==> src/rtl/mips_pkg.sv <==
// Shared encodings for the MIPS datapath.
// Multiply/divide op codes, FSM states and iteration count.
package mips_pkg;

  localparam logic [1:0] MD_MULT  = 2'b00;
  localparam logic [1:0] MD_MULTU = 2'b01;
  localparam logic [1:0] MD_DIV   = 2'b10;
  localparam logic [1:0] MD_DIVU  = 2'b11;

  localparam int MD_ITERS = 32;

  typedef enum logic [1:0] {
    MD_IDLE = 2'd0,
    MD_CALC = 2'd1,
    MD_FIX  = 2'd2
  } md_state_t;

endpackage

==> src/rtl/mul_div_iter.sv <==
// Shared 64-bit accumulator: one shift-add (mul) or
// restoring shift-subtract (div) step per cycle.
module mul_div_iter #(
  parameter int WIDTH = 32
) (
  input  logic               clk,
  input  logic               rst_n,
  input  logic               load,
  input  logic               step,
  input  logic               is_div,
  input  logic [WIDTH-1:0]   a,
  input  logic [WIDTH-1:0]   b,
  output logic [2*WIDTH-1:0] acc
);

  localparam int W2 = 2 * WIDTH;

  logic             div_q;
  logic [WIDTH-1:0] opnd;
  logic [WIDTH:0]   mul_sum;
  logic [W2-1:0]    mul_nx;
  logic [WIDTH:0]   trial;
  logic             fits;
  logic [WIDTH-1:0] rem_sub;
  logic [W2-1:0]    div_nx;

  // mul: acc = {partial, multiplier}, shifted right each step
  assign mul_sum = {1'b0, acc[W2-1:WIDTH]}
                 + {1'b0, (acc[0] ? opnd : '0)};
  assign mul_nx  = {mul_sum, acc[WIDTH-1:1]};

  // div: acc = {remainder, dividend/quotient}, shifted left
  assign trial   = acc[W2-1:WIDTH-1];
  assign fits    = trial >= {1'b0, opnd};
  assign rem_sub = acc[W2-2:WIDTH-1] - opnd;
  assign div_nx  = fits
                 ? {rem_sub, acc[WIDTH-2:0], 1'b1}
                 : {acc[W2-2:0], 1'b0};

  always_ff @(posedge clk or negedge rst_n) begin
    if (!rst_n) begin
      acc   <= '0;
      opnd  <= '0;
      div_q <= 1'b0;
    end else if (load) begin
      div_q <= is_div;
      opnd  <= is_div ? b : a;
      acc   <= {{WIDTH{1'b0}}, (is_div ? a : b)};
    end else if (step) begin
      acc <= div_q ? div_nx : mul_nx;
    end
  end

endmodule

==> src/rtl/mul_div_unit.sv <==
// Iterative MULT/MULTU/DIV/DIVU unit with HI/LO registers.
// Fixed latency: accept, 32 iterations, one fix-up cycle.
module mul_div_unit
  import mips_pkg::*;
#(
  parameter int WIDTH = 32
) (
  input  logic             clk,
  input  logic             rst_n,
  input  logic             start,
  input  logic [1:0]       op,
  input  logic [WIDTH-1:0] a,
  input  logic [WIDTH-1:0] b,
  input  logic             hi_we,
  input  logic             lo_we,
  input  logic [WIDTH-1:0] wdata,
  output logic             busy,
  output logic             done,
  output logic             div_by_zero,
  output logic [WIDTH-1:0] hi,
  output logic [WIDTH-1:0] lo
);

  localparam int         W2   = 2 * WIDTH;
  localparam logic [5:0] LAST = 6'(MD_ITERS - 1);

  md_state_t        state, state_nx;
  logic [5:0]       cnt;
  logic             div_q, neg_q, rneg_q, dbz_q;
  logic             is_div, is_signed;
  logic             sa, sb, accept;
  logic [WIDTH-1:0] a_mag, b_mag;
  logic [W2-1:0]    acc, prod;
  logic [WIDTH-1:0] quo, rem;

  assign is_div    = (op == MD_DIV) || (op == MD_DIVU);
  assign is_signed = (op == MD_MULT) || (op == MD_DIV);
  assign sa        = is_signed & a[WIDTH-1];
  assign sb        = is_signed & b[WIDTH-1];
  assign a_mag     = sa ? -a : a;
  assign b_mag     = sb ? -b : b;

  assign busy   = (state != MD_IDLE);
  assign accept = (state == MD_IDLE) && start;

  mul_div_iter #(.WIDTH(WIDTH)) u_iter (
    .clk    (clk),
    .rst_n  (rst_n),
    .load   (accept),
    .step   (state == MD_CALC),
    .is_div (is_div),
    .a      (a_mag),
    .b      (b_mag),
    .acc    (acc)
  );

  // Divide-by-zero keeps HI = a for free: |a| remains and is re-signed.
  assign prod = neg_q ? -acc : acc;
  assign quo  = dbz_q ? '1
              : (neg_q ? -acc[WIDTH-1:0] : acc[WIDTH-1:0]);
  assign rem  = rneg_q ? -acc[W2-1:WIDTH] : acc[W2-1:WIDTH];

  always_ff @(posedge clk or negedge rst_n) begin
    if (!rst_n) state <= MD_IDLE;
    else        state <= state_nx;
  end

  always_comb begin
    state_nx = state;
    unique case (state)
      MD_IDLE: if (start) state_nx = MD_CALC;
      MD_CALC: if (cnt == LAST) state_nx = MD_FIX;
      MD_FIX:  state_nx = MD_IDLE;
      default: state_nx = MD_IDLE;
    endcase
  end

  always_ff @(posedge clk or negedge rst_n) begin
    if (!rst_n) begin
      cnt         <= '0;
      div_q       <= 1'b0;
      neg_q       <= 1'b0;
      rneg_q      <= 1'b0;
      dbz_q       <= 1'b0;
      done        <= 1'b0;
      div_by_zero <= 1'b0;
      hi          <= '0;
      lo          <= '0;
    end else begin
      done        <= 1'b0;
      div_by_zero <= 1'b0;
      unique case (1'b1)
        accept: begin
          cnt    <= '0;
          div_q  <= is_div;
          neg_q  <= sa ^ sb;
          rneg_q <= sa;
          dbz_q  <= is_div && (b == '0);
        end
        (state == MD_CALC): cnt <= cnt + 6'd1;
        (state == MD_FIX): begin
          done        <= 1'b1;
          div_by_zero <= dbz_q;
          if (div_q) begin
            hi <= rem;
            lo <= quo;
          end else begin
            {hi, lo} <= prod;
          end
        end
        default: begin
          if (hi_we) hi <= wdata;
          if (lo_we) lo <= wdata;
        end
      endcase
    end
  end

endmodule

==> config.mk <==
export PLATFORM = ihp-sg13g2
export DESIGN_NAME = mul_div_unit
export DESIGN_NICKNAME = d
export VERILOG_FILES = /design/src/rtl/mips_pkg.sv /design/src/rtl/mul_div_iter.sv /design/src/rtl/mul_div_unit.sv
export SDC_FILE = /design/constraint.sdc
export NUM_CORES = 1
export LEC_CHECK = 0
export ABC_AREA = 1
export BUFFER_PORTS_ARGS = -buffer_cell sg13g2_buf_1
export CORE_ASPECT_RATIO = 2
export CORE_MARGIN = 30
export CORE_UTILIZATION = 30
export CTS_BUF_LIST = sg13g2_buf_4
export CTS_CLUSTER_DIAMETER = 100
export DETAILED_ROUTE_END_ITERATION = 8
export GPL_ROUTABILITY_DRIVEN = 1
export GPL_TIMING_DRIVEN = 0
export SLEW_MARGIN = 25
export SYNTH_ARGS = -nofsm -noshare
export SYNTH_HDL_FRONTEND = slang
export SYNTH_SLANG_ARGS = --single-unit
==> constraint.sdc <==
create_clock -name clk -period 3.57 [get_ports clk]
set_input_delay 0.1785 -clock clk [delete_from_list [all_inputs] [get_ports clk]]
set_output_delay 0.1785 -clock clk [all_outputs]
set_load 0.005 [all_outputs]
; ---- Word-level counts from Yosys, hierarchy flattened
; Cells that the tools add are included.
[classes]
n_addsub = 8
magnitude_cmp = 1
n_eq_ne = 7
mux = 25
bitwise_logic = 4
reduce_logical = 15
[ops]
columns = op, count
row1 = two-way mux 32 bit, 12
row2 = two-way mux 64 bit, 5
row3 = negator 32 bit, 4
row4 = one-hot mux 32 bit (2 select lines), 2
row5 = negator 64 bit, 1
row6 = adder 32 x 32 -> 33 bit, 1
row7 = >= comparator 33 x 32 -> 1 bit, 1
row8 = zero test 32 bit, 1
row9 = subtractor 32 bit, 1
row10 = one-hot mux 6 bit (2 select lines), 1
row11 = nonzero test 2 bit, 4
row12 = adder 6 x 1 -> 6 bit (second input constant), 1
row13 = == test 2 bit (second input constant), 3
row14 = == test 6 x 5 -> 1 bit (second input constant), 1
row15 = AND reduction 2 bit, 3
row16 = zero test 2 bit, 2
row17 = two-way mux 2 bit, 2
row18 = != test 2 bit (second input constant), 2
row19 = one-hot mux 2 bit (2 select lines), 1
row20 = AND 1 bit, 2
row21 = == test 2 x 1 -> 1 bit (second input constant), 1
row22 = logical AND 1 bit, 2
row23 = logical OR 1 bit, 2
row24 = two-way mux 1 bit, 2
row25 = 3 further kinds, 3
[totals]
regBits = 174
inputBits = 103
output_inout_bits = 67
wordCells = 72

; ---- Depth between registers and ports, before layout
; Gate-level depths: netlist of the first run.
[logic_depth]
ltp_word = 6
depth_mapped = 42
mapped_depth_nobuf = 41

; ---- Modules after synthesis
; A second synthesis of the first run with hierarchy kept.
[hier_totals]
cells_unflattened = 2190
hier_area_um2 = 26682.9
[by_module_without_submodules]
columns = mod, n_inst, cells_each, area_per_inst_um2, seq_area_each_um2
row1 = mul_div_iter, 1, 1214, 14927.8, 4751.9
row2 = mul_div_unit, 1, 976, 11755.1, 3821.1

; ---- Least setup slack after synthesis of the first run
; No wires, ideal clock.
[synth_path]
path_type = reg2reg
from = register u_iter.acc[0]
to = register hi[23]
setup_ns = 0.121
arrival_ns = 3.149
t_required_ns = 3.449
slack_ns = 0.301
path_stages_with_launch = 43
path_buffers = 2
synth_period_minus_slack_ns = 3.269
cell_sequence = dfrbpq_1 buf_8 inv_8 nand4_1 nor2_2 nand2_2 nor2_2 nand3_1 nor2_2 nand2_2 nor2_2 nand3_1 nor2_2 nand2_2 nor2_2 nand2_2 nor2_2 inv_2 [... 7 more ...] inv_2 nor2_2 inv_2 nor2_2 nand2_2 nor2_2 nand2_2 nor2_2 nand2_2 nand2_2 buf_8 nand2_2 o21ai_1 nand2_2 inv_4 a21oi_2 nand3b_1 a21oi_2
[synth_via]
elab_chain_cells = 4
[synth_rtl]
columns = item, line_no
row1 = start: declaration, mul_div_iter.sv:13  ; output logic [2*WIDTH-1:0] acc
row2 = start signal: assignment, mul_div_iter.sv:48  ; acc <= {{WIDTH{1'b0}}, (is_div ? a : b)};
row3 = start signal: assignment, mul_div_iter.sv:50  ; acc <= div_q ? div_nx : mul_nx;
row4 = negator 64 bit, mul_div_unit.sv:58  ; assign prod = neg_q ? -acc : acc;
row5 = two-way mux 64 bit, mul_div_unit.sv:58
row6 = two-way mux 32 bit, mul_div_unit.sv:104  ; if (div_q) begin
row7 = one-hot mux 32 bit (2 select lines), mul_div_unit.sv:92  ; unique case (1'b1)
row8 = end signal: assignment, mul_div_unit.sv:105  ; hi <= rem;
row9 = end signal: assignment, mul_div_unit.sv:108  ; {hi, lo} <= prod;
row10 = end signal: assignment, mul_div_unit.sv:112  ; if (hi_we) hi <= wdata;
row11 = end: declaration, mul_div_unit.sv:20  ; output logic [WIDTH-1:0] hi,
; No other way between the ends.
; A chain may end at the register's enable or synchronous reset.

; ---- Final worst setup path of the first run
[layout_path]
from = register u_iter.acc[0]
to = register lo[26]
[layout_via]
elab_chain_cells = 5
elab_cells_between_ends = 7
cone_classes = 2 x add/sub / 5 x mux
[layout_rtl]
columns = item, line_no
row1 = negator 32 bit, mul_div_unit.sv:60  ; : (neg_q ? -acc[WIDTH-1:0] : acc[WIDTH-1:0]);
row2 = two-way mux 32 bit, mul_div_unit.sv:60
row3 = two-way mux 32 bit, mul_div_unit.sv:59  ; assign quo = dbz_q ? '1
row4 = two-way mux 32 bit (*), mul_div_unit.sv:104
row5 = one-hot mux 32 bit (2 select lines) (*), mul_div_unit.sv:92
row6 = end signal: assignment, mul_div_unit.sv:106  ; lo <= quo;
row7 = end signal: assignment, mul_div_unit.sv:108
row8 = end signal: assignment, mul_div_unit.sv:113  ; if (lo_we) lo <= wdata;
row9 = end: declaration, mul_div_unit.sv:21  ; output logic [WIDTH-1:0] lo
; Every way passes the cells marked *; elsewhere a longest branch is shown, timed or not.

==> out/metrics.cfg, run 1 <==
[grt]
grt_pass1_vias = 16800
grt-ovfl-total = 0
grt_pass1_wl_um = 143000
grt_max_degree = 17
grt_usage_pct = 10.5
antenna_found_initial = 0

[clocking]
clk_latency_ns = 0.43
cts_buffers = 49
cts.clk_slew.worst_paths_ns = 0.05
root_buffer = buf_4
clkSinkCount = 174
htreeDepth = 5
cts_tree = done
clock_path_buffers = 3

[floorplan]
nWellTaps = 0
design.die.area_um2 = 126000
num_rows = 109
start_util_pct = 30.2
coreArea_um2 = 85000
die_h_um = 473
die_w_um = 267
top_level_ports = 170

[place]
port_buffers = 167
pre_cts_slack_ns = -0.967
gp_congestion = 0.558
placed_cell_area_um2 = 27900
dp_hpwl_um = 84500

[flow_run]
maxCapViolations = 0

[worst_hold_path]
hold_class = in -> reg

[timing]
setup_ws_ns = -0.449
worst_pin_slew_ns = 0.530
drv_fanout = 1
hold_viol = 0
relSlewSlack_pct = 78.9
timing.final.crit_share_pct = 113
setup_viol = 65
grt_setup_unrepaired = yes
fin_crit_ns = 4.02
timing.fmax_ghz = 0.249
finalClockSkew_ns = 0.0117
slew_violations = 0
setup_tns_ns = -13.20
timing.hold.ws_ns = 0.0321

[synth]
synth_nets = 2268
yosysWarningCount = 1
netlist_area_um2 = 25600
ys_seq_area_share_pct = 33.2
synthCells = 2165
syn_area_per_cell_um2 = 11.8
ys_ff_latch = 174
synthDistinctLibCells = 32

[finish]
seq_area_um2 = 8540
multiInputGateArea_um2 = 15100
fin_area_um2 = 32600
syn_to_final_growth_pct = 27.0
num-fill-cells = 5588
layout_commonest_cell = buf_1
drive_above_1_share_pct = 10.2
layout_common_cells = 736 x buf_1, 272 x nand2_1, 227 x inv_1
nets = 2960
n_antenna_cell = 0

[power_and_ir_drop]
leakage_nw = 3420
power.density_nw_per_um2 = 452
peakVddDrop_v = 0.0431
power_mw = 14.7

[setup_path]
crit_fanout = 4
worst_setup_path_start_kind = register
max_stage_delay_ns = 0.24
cp_data_arrival_time_ns = 4.32
worst_setup_path_end_kind = register
worstSetupPathType = reg -> reg
cpMostUsedCell = buf_1
slowest_stage = dfrbpq_2
worstPathRequired_ns = 3.87

[drt]
ant_nets = 0
drcViolationCount = 0
drt_wl_total_um = 105000
via_per_inst = 6.78
drtIter0Drc = 2105
vias = 19400
wl_per_cell_um = 36.8
dr.pass1.iters = 5

[status]
violations = max-fanout violations, negative setup slack
status = complete, but fails checks

layout make-up:
| class | instances | share of cell area [%] |
|---|---|---|
| clock inverter | 14 | 0.234 |
| sequential | 174 | 26.2 |
| buffer | 158 | 4.21 |
| clock buffer | 49 | 2.18 |
| inverter | 231 | 4.16 |
| multi-input combinational | 1594 | 46.4 |
| timing repair buffer | 649 | 16.6 |
synth_stat cells:
library cell | number | area, µm²
a21o_1 | 20 | 254
nand2_1 | 366 | 2660
nor4_1 | 7 | 76.2
xnor2_1 | 84 | 1220
dfrbpq_1 | 174 | 8520
nand3_1 | 155 | 1410
inv_1 | 219 | 1190
buf_1 | 161 | 1170
buf_2 | 3 | 27.2
nand3b_1 | 28 | 356
and3_1 | 2 | 25.4
a221oi_1 | 32 | 464
xor2_1 | 19 | 276
a21oi_2 | 5 | 72.6
a21oi_1 | 239 | 2170
nand2_2 | 12 | 131
nor2_1 | 197 | 1430
inv_8 | 1 | 18.1
or3_1 | 1 | 12.7
nor3_1 | 38 | 345
buf_8 | 2 | 47.2
nor2b_2 | 1 | 12.7
or2_1 | 8 | 72.6
nand4_1 | 9 | 98.0
o21ai_1 | 184 | 1670
inv_2 | 9 | 65.3
a22oi_1 | 62 | 673
nor2_2 | 15 | 163
nor2b_1 | 42 | 381
and2_1 | 32 | 290
nand2b_1 | 36 | 327
inv_4 | 2 | 21.8
worst max-delay path, delay by kind of cell (launching register included):
family	cells	cell delay [ns]
simple gates	23	2.03
flops	1	0.24
compound gates	2	0.14
buf+inv	22	1.47
power breakdown:
group | switching [mW] | internal, mW
logic | 5.66 | 3.59
clock network | 0.574 | 0.516
registers | 0.412 | 3.97
total | 6.65 | 8.08
what timing repair did:
| action | in CTS | in global routing |
|---|---|---|
| resized for setup | 64 | 183 |
| hold buffers | 11 | 5 |
| setup buffers | 248 | 144 |
| setup endpoints to repair | 64 | 73 |
| pin swaps | 7 | 68 |
| hold endpoints to repair | 13 | 6 |
flip-flops by register name, indices dropped and copies added, names as in the netlist:
name and count:
cnt 6, dbz_q 1, div_by_zero 1, div_q 1, done 1, hi 32
lo 32, neg_q 1, rneg_q 1, state 2, u_iter.acc 64, u_iter.opnd 32
final timing paths:
path | startpoint | to | slack, ns | cells past startpoint
min in group asynchronous | rst_n | hi[31] | 0.49 | 3
worst max register to register | u_iter.acc[0] | lo[26] | -0.45 | 47
worst min register to register | cnt[5] | state[1] | 0.29 | 1
worst max-delay path | u_iter.acc[0] | lo[26] | -0.45 | 47
worst min-delay path | a[0] | u_iter.opnd[0] | 0.03 | 3
max in group asynchronous | rst_n | hi[24] | 2.51 | 5
logic make-up after synthesis:
family | Yosys count | share of synthesized area [%]
AOI/OAI and AO/OA | 542 | 20.7
and+or+nand+nor | 949 | 30.3
buffers and inverters | 397 | 9.91
DFF | 174 | 33.2
xor gates and xnor gates | 103 | 5.83
metal layers:
metal / global-route usage (%) / wire [µm]
Metal2: 27.0 / 46800
Metal3: 10.7 / 31600
Metal4: 7.24 / 26800
Metal5: 0 / 191
stage by stage:
step	instances	util [%]
5_1_grt	2869	38.3
2_1_floorplan	2165	-
6_report	2869	38.3
3_3_place_gp	2332	31.6
4_1_cts	2786	36.3
3_5_place_dp	2469	32.8
Note: power is estimated with default switching activity, not from simulation.
==> run 2, diff against run 1 <==
Clock period 3.57 ns to 4.7 ns, I/O delays scaled along.
==> run 2 against run 1 <==
Net effect: the flow finishes with violations (max-fanout violations); sequential cell count stayed put; die area is the same; combinational power down 42%; worst setup slack better by 0.91 ns; wire length fell by 7.6%; count of clock-buffer cells in the layout unchanged; cell area shrank 12%; sequential power down 25%; total power is 36% lower; first-iteration DRC count shrank 15%; critical path type unchanged; largest cell class unchanged.
==> out/metrics.cfg, run 2 (same netlist as run 1, synthesis figures left out) <==
[status]
status = complete, but fails checks  ; unchanged
violations = max-fanout violations  ; was max-fanout violations, negative setup slack

[setup_path]
regToRegStartpoint = u_iter.acc[32]  ; was u_iter.acc[0]
worstSetupPathType = reg -> reg  ; unchanged
worstPathRequired_ns = 5.01  ; was 3.87 ns
cp_data_arrival_time_ns = 4.55  ; was 4.32 ns
cpMostUsedCell = nand2_1  ; was buf_1
cpLargestDelayFamily = simple AND/OR/NAND/NOR gates  ; unchanged
r2r_slack_ns = 0.46  ; was -0.45 ns
startpoint = u_iter.acc[32]  ; was u_iter.acc[0]
worst_setup_path_start_kind = register  ; unchanged
slowest_stage = buf_2  ; was dfrbpq_2
reg2regPathDepth = 42  ; was 47
crit_buf_inv = 6  ; was 22
worst_setup_path_end_kind = register  ; unchanged
max_stage_delay_ns = 0.20  ; was 0.24 ns
reg2reg_to = u_iter.acc[37]  ; was lo[26]
crit_fanout = 8  ; was 4

[finish]
layout_common_cells = 460 x buf_1, 366 x nand2_1, 239 x a21oi_1  ; was 736 x buf_1, 272 x nand2_1, 227 x inv_1
nets = 2626  ; was 2960
num-fill-cells = 5894  ; was 5588
fin_area_um2 = 28700  ; was 32600 µm²
layout_commonest_cell = buf_1  ; unchanged
multiInputGateArea_um2 = 14600  ; was 15100 µm²
regMostFlops = u_iter.acc  ; unchanged
drive_above_1_share_pct = 4.14  ; was 10.2%
fin_cells = 2535  ; was 2869
n_antenna_cell = 0  ; unchanged
final_util_pct = 33.8  ; was 38.3%
syn_to_final_growth_pct = 12.0  ; was 27.0%
largest_reg_flops = 64  ; unchanged
seq_area_um2 = 8530  ; was 8540 µm²

[clocking]
htreeDepth = 5  ; unchanged
root_buffer = buf_4  ; unchanged
cts_tree = done  ; unchanged
clock_path_buffers = 3  ; unchanged
cts_buffers = 49  ; unchanged
cts_setup_buffers = 0  ; was 248
clk_latency_ns = 0.43  ; about the same
cts.clk_slew.worst_paths_ns = 0.05  ; about the same
clkSinkCount = 174  ; unchanged

[place]
placed_cell_area_um2 = 27900  ; unchanged
dp_hpwl_um = 84500  ; unchanged
pre_cts_slack_ns = 0.163  ; was -0.967 ns
port_buffers = 167  ; unchanged
dpl.cell_count = 2469  ; unchanged
gp_congestion = 0.558  ; unchanged

[grt]
grt_pass1_vias = 15500  ; was 16800
grt-ovfl-total = 0  ; unchanged
grt_usage_pct = 9.93  ; was 10.5%
grt_pass1_wl_um = 134000  ; was 143000 µm
antenna_found_initial = 0  ; unchanged
grt_max_degree = 17  ; unchanged

[floorplan]
die_w_um = 267  ; unchanged
die_h_um = 473  ; unchanged
top_level_ports = 170  ; unchanged
coreArea_um2 = 85000  ; unchanged
start_util_pct = 30.2  ; unchanged
nWellTaps = 0  ; unchanged
num_rows = 109  ; unchanged
design.die.area_um2 = 126000  ; unchanged

[worst_hold_path]
hp-start = op[1]  ; was a[0]
whs_path_depth = 3  ; unchanged
holdPathEnd = u_iter.opnd[8]  ; was u_iter.opnd[0]
hold_class = in -> reg  ; unchanged

[drt]
dr.pass1.iters = 5  ; unchanged
drtIter0Drc = 1795  ; was 2105
wl_per_cell_um = 38.4  ; was 36.8 µm
drcViolationCount = 0  ; unchanged
ant_nets = 0  ; unchanged
via_per_inst = 6.90  ; was 6.78
vias = 17500  ; was 19400
drt_wl_total_um = 97500  ; was 105000 µm

[timing]
relSlewSlack_pct = 77.0  ; was 78.9%
fin_crit_ns = 4.24  ; was 4.02 ns
hold_viol = 0  ; unchanged
setup_ws_ns = 0.462  ; was -0.449 ns
timing.fmax_ghz = 0.236  ; was 0.249 GHz
setup_tns_ns = 0  ; was -13.20 ns
finalClockSkew_ns = 0.0114  ; was 0.0117 ns
grt_setup_unrepaired = no  ; was yes
setup_viol = 0  ; was 65
timing.hold.ws_ns = 0.0579  ; was 0.0321 ns
timing.final.crit_share_pct = 90.2  ; was 113%
slew_violations = 0  ; unchanged
worst_pin_slew_ns = 0.578  ; was 0.530 ns
drv_fanout = 1  ; unchanged

[power_and_ir_drop]
leakage_nw = 3580  ; was 3420 nW
power_mw = 9.46  ; was 14.7 mW
power.density_nw_per_um2 = 330  ; was 452 nW/µm²
peakVddDrop_v = 0.0313  ; was 0.0431 V

[flow_run]
maxCapViolations = 0  ; unchanged

-- run 2: changes by cell type in the layout (fill, tap and decap cells not counted), sizes merged --
cell	before	now
buf	840	518
dlygate4sd3	16	4
-- run 2: how the worst max path moves through the flow --
stage / end / slack (ns) / cells past startpoint
after floorplan: hi[23] / 1.43 / 42
after global placement: hi[8] / -0.30 / 1
after detailed placement: u_iter.acc[37] / 0.16 / 42
after CTS: u_iter.acc[37] / 0.16 / 42
after global routing: u_iter.acc[37] / 0.06 / 42
final: u_iter.acc[37] / 0.46 / 42
-- run 2: timing repair --
action / 4_1_cts / 5_1_grt
hold buffers: 1 / 3
resized for setup: 0 / 7
endpoints found under the hold margin: 1 / 3
endpoints found under the setup margin: 0 / 26
-- run 2: final cells by class --
class	count	share of cell area [%]
multi-input combinational	1594	50.8
sequential	174	29.7
timing repair buffer	308	7.94
inverter	231	4.54
buffer	165	4.30
clock buffer	49	2.48
clock inverter	14	0.265
-- run 2: worst min-delay path, cell delays in order --
cell and delay [ns]:
buf_1 0.07, nand2_1 0.08, o21ai_1 0.07
-- run 2: routing by layer --
metal   up-vias  wire, µm  global-route usage [%]
Metal1     8008         -                       -
Metal2     8117     45200                    26.5
Metal3     1351     29700                    10.2
Metal4       27     22400                    5.53
Metal5        -        49                       0
-- run 2: where the power goes --
| group | internal [mW] | total, mW | switching (mW) |
|---|---|---|---|
| clock network | 0.392 | 0.833 | 0.437 |
| registers | 3.01 | 3.29 | 0.282 |
| logic | 1.73 | 5.34 | 3.61 |
| total | 5.13 | 9.46 | 4.33 |
==> run 3, diff against run 2 <==
Settings changed: SYNTH_HIERARCHICAL set to 1.
==> run 3 against run 2 <==
Net effect: the run still ends with max-fanout violations unresolved; worst hold slack improved by 0.0079 ns; combinational power fell by 2%; wire length fell by 8.2%; global-route usage fell by 1.0 points; critical path type unchanged; critical endpoint is now u_iter/acc[46]; largest cell class unchanged.
==> out/metrics.cfg, run 3 <==
[synth]
synth_comb_area_leader = simple AND/OR/NAND/NOR gates  ; unchanged
ys_ff_latch = 175  ; was 174
synthCells = 2190  ; was 2165
synth_common_cells = 301 x inv_1, 267 x a21oi_1, 243 x nand2_1  ; was 366 x nand2_1, 239 x a21oi_1, 219 x inv_1
syn_area_per_cell_um2 = 12.2  ; was 11.8 µm²
yosysWarningCount = 4  ; was 1
synth_top_area_share_pct = 32.1  ; was 33.2%
synthXorXnorAreaFrac_pct = 6.85  ; was 5.83%
netlist_area_um2 = 26700  ; was 25600 µm²
synthTopCellsByArea = dfrbpq_1 32%, a21oi_1 9.1%, o21ai_1 7.0%, nand2_1 6.6%, inv_1 6.1%  ; was dfrbpq_1 33%, nand2_1 10%, a21oi_1 8.5%, o21ai_1 6.5%, nor2_1 5.6%
yosysMostFrequentCell = inv_1  ; was nand2_1
synth_flop_cell = dfrbpq_1  ; unchanged
synthDistinctLibCells = 37  ; was 32
synthMuxAreaShare_pct = 0.136  ; was 0%
synthSimpleGateAreaFrac_pct = 25.1  ; was 30.3%
ys_seq_area_share_pct = 32.1  ; was 33.2%
synth_compound_area_share_pct = 24.3  ; was 20.7%
synth_top_area_cell = dfrbpq_1  ; unchanged
synth_nets = 2293  ; was 2268

[finish]
layout_common_cells = 399 x buf_1, 316 x inv_1, 267 x a21oi_1  ; was 460 x buf_1, 366 x nand2_1, 239 x a21oi_1
nets = 2655  ; was 2626
n_antenna_cell = 0  ; unchanged
fin_area_um2 = 29800  ; was 28700 µm²
largest_reg_flops = 64  ; unchanged
regMostFlops = u_iter/acc  ; was u_iter.acc
drive_above_1_share_pct = 8.89  ; was 4.14%
syn_to_final_growth_pct = 11.6  ; was 12.0%
layout_commonest_cell = buf_1  ; unchanged

[setup_path]
worstPathRequired_ns = 4.99  ; was 5.01 ns
crit_buf_inv = 5  ; was 6
worst_setup_path_end_kind = register  ; unchanged
r2r_slack_ns = 0.47  ; was 0.46 ns
regToRegStartpoint = u_iter/acc[32]  ; was u_iter.acc[32]
max_stage_delay_ns = 0.38  ; was 0.20 ns
worst_setup_path_start_kind = register  ; unchanged
cp_data_arrival_time_ns = 4.52  ; was 4.55 ns
reg2reg_to = u_iter/acc[46]  ; was u_iter.acc[37]
crit_fanout = 8  ; unchanged
cpLargestDelayFamily = simple AND/OR/NAND/NOR gates  ; unchanged
crit_cells = 41  ; was 42
slowest_stage = buf_1  ; was buf_2
startpoint = u_iter/acc[32]  ; was u_iter.acc[32]
reg2regPathDepth = 41  ; was 42
cpMostUsedCell = nand2_2  ; was nand2_1
worstSetupPathType = reg -> reg  ; unchanged

[floorplan]
num_rows = 111  ; was 109
coreArea_um2 = 88200  ; was 85000 µm²
die_w_um = 271  ; was 267 µm
design.die.area_um2 = 131000  ; was 126000 µm²
nWellTaps = 0  ; unchanged
die_h_um = 482  ; was 473 µm
start_util_pct = 30.3  ; was 30.2%
top_level_ports = 170  ; unchanged

[clocking]
hold_buffers = 0  ; was 1
cts_setup_buffers = 0  ; unchanged
cts_tree = done  ; unchanged
clk_latency_ns = 0.44  ; was 0.43 ns
cts.repair.resized = 0  ; unchanged
cts.clk_slew.worst_paths_ns = 0.05  ; about the same
cts_buffers = 49  ; unchanged
clock_path_buffers = 3  ; unchanged
root_buffer = buf_4  ; unchanged
clkSinkCount = 175  ; was 174
htreeDepth = 5  ; unchanged

[grt]
antenna_found_initial = 0  ; unchanged
grt_pass1_wl_um = 125000  ; was 134000 µm
grt_pass1_vias = 15500  ; about the same
grt_usage_pct = 8.89  ; was 9.93%
grt_max_degree = 17  ; unchanged
grt-ovfl-total = 0  ; unchanged

[timing]
finalClockSkew_ns = 0.0176  ; was 0.0114 ns
grt_setup_unrepaired = no  ; unchanged
fin_crit_ns = 4.23  ; was 4.24 ns
setup_tns_ns = 0  ; unchanged
relSlewSlack_pct = 80.3  ; was 77.0%
timing.fmax_ghz = 0.237  ; was 0.236 GHz
hold_viol = 0  ; unchanged
setup_ws_ns = 0.473  ; was 0.462 ns
worst_pin_slew_ns = 0.493  ; was 0.578 ns
drv_fanout = 1  ; unchanged
timing.final.crit_share_pct = 89.9  ; was 90.2%
setup_viol = 0  ; unchanged
slew_violations = 0  ; unchanged

[drt]
drcViolationCount = 0  ; unchanged
drt_wl_total_um = 89500  ; was 97500 µm
dr.pass1.iters = 5  ; unchanged
via_per_inst = 6.82  ; was 6.90
vias = 17500  ; about the same
drtIter0Drc = 1895  ; was 1795
wl_per_cell_um = 34.9  ; was 38.4 µm
ant_nets = 0  ; unchanged

[place]
gp_congestion = 0.570  ; was 0.558
port_buffers = 169  ; was 167
placed_cell_area_um2 = 28900  ; was 27900 µm²
dp_hpwl_um = 77100  ; was 84500 µm
pre_cts_slack_ns = 0.581  ; was 0.163 ns

[power_and_ir_drop]
pwr-share-clk_pct = 8.5  ; was 8.8%
comb_power_share_pct = 54.8  ; was 56.4%
swShare_pct = 43.8  ; was 45.8%
p_int_mw = 5.36  ; was 5.13 mW
power.density_nw_per_um2 = 321  ; was 330 nW/µm²
p_seq_share_pct = 36.7  ; was 34.8%
leakage_nw = 3730  ; was 3580 nW
peakVddDrop_v = 0.00737  ; was 0.0313 V
p_switching_mw = 4.18  ; was 4.33 mW

[status]
status = complete, but fails checks  ; unchanged
violations = max-fanout violations  ; unchanged

[worst_hold_path]
whs_path_depth = 3  ; unchanged
hold_class = in -> reg  ; unchanged
holdPathEnd = hi[7]  ; was u_iter.opnd[8]
hp-start = wdata[7]  ; was op[1]

[flow_run]
maxCapViolations = 0  ; unchanged

run 3: changes by cell type after synthesis, moves of 39 or more:
cell | previous run | this run
inv_1 | 219 | 301
nand2_1 | 366 | 243
buf_1 | 161 | 92
nor2_1 | 197 | 158
a22oi_1 | 62 | 134
nand3_1 | 155 | 102
nand2_2 | 12 | 84
run 3: worst max path at each step:
stage | end | slack (ns)
finish | u_iter/acc[46] | 0.47
global route | u_iter/acc[46] | 0.15
CTS | u_iter/acc[46] | 0.53
detailed placement | u_iter/acc[46] | 0.58
global placement | u_iter/opnd[22] | -0.19
floorplan | u_iter/acc[40] | 1.97
run 3: through the flow:
stage / total power, mW / utilization, % / std cells / hold WS [ns]
2_1_floorplan: 7.00 / - / 2190 / 0.264
3_3_place_gp: 8.48 / 31.6 / 2359 / 0.277
3_5_place_dp: 8.68 / 32.8 / 2497 / 0.284
4_1_cts: 9.48 / 33.7 / 2561 / 0.00269
5_1_grt: 10.2 / 33.8 / 2565 / 0.000243
6_report: 9.55 / 33.8 / 2565 / 0.0658
run 3: worst reg2reg max path: cells and delay by family (launching register included):
kind            cells  stage delay, ns
compound gates      5            0.55
simple gates       31            2.25
flops               1            0.20
buf+inv             5            1.10
run 3: cell families (layout without fill, tap and decap cells):
logic type,Yosys count,count (layout)
AOI/OAI and AO/OA,659,659
xor gates and xnor gates,126,126
buffers and inverters,449,824
DFF,175,175
muxes,2,2
and+or+nand+nor,779,779
run 3: per-layer routing:
metal | GRT usage [%] | vias up | wire length [µm]
Metal1 | - | 8191 | -
Metal3 | 10.4 | 1213 | 30700
Metal4 | 2.61 | 12 | 15400
Metal5 | 0 | - | 44
Metal2 | 24.2 | 8070 | 43300
run 3: power by group through the flow:
stage | combinational [mW] | sequential, mW | clock (mW)
after global placement | 4.90 | 3.58 | 0
after CTS | 5.16 | 3.51 | 0.801
after detailed placement | 5.15 | 3.53 | 0
final | 5.23 | 3.51 | 0.807
after global routing | 5.75 | 3.58 | 0.874
after floorplan | 3.64 | 3.35 | 0
run 3: area by class of cell:
cell class                      instances  area [µm²]
Inverter                              334        1910
Multi-Input combinational cell       1566       15000
Buffer                                115        1170
Timing Repair Buffer                  311        2290
Clock inverter                         15        81.6
Fill cell                            6111       58400
Sequential cell                       175        8570
Clock buffer                           49         711
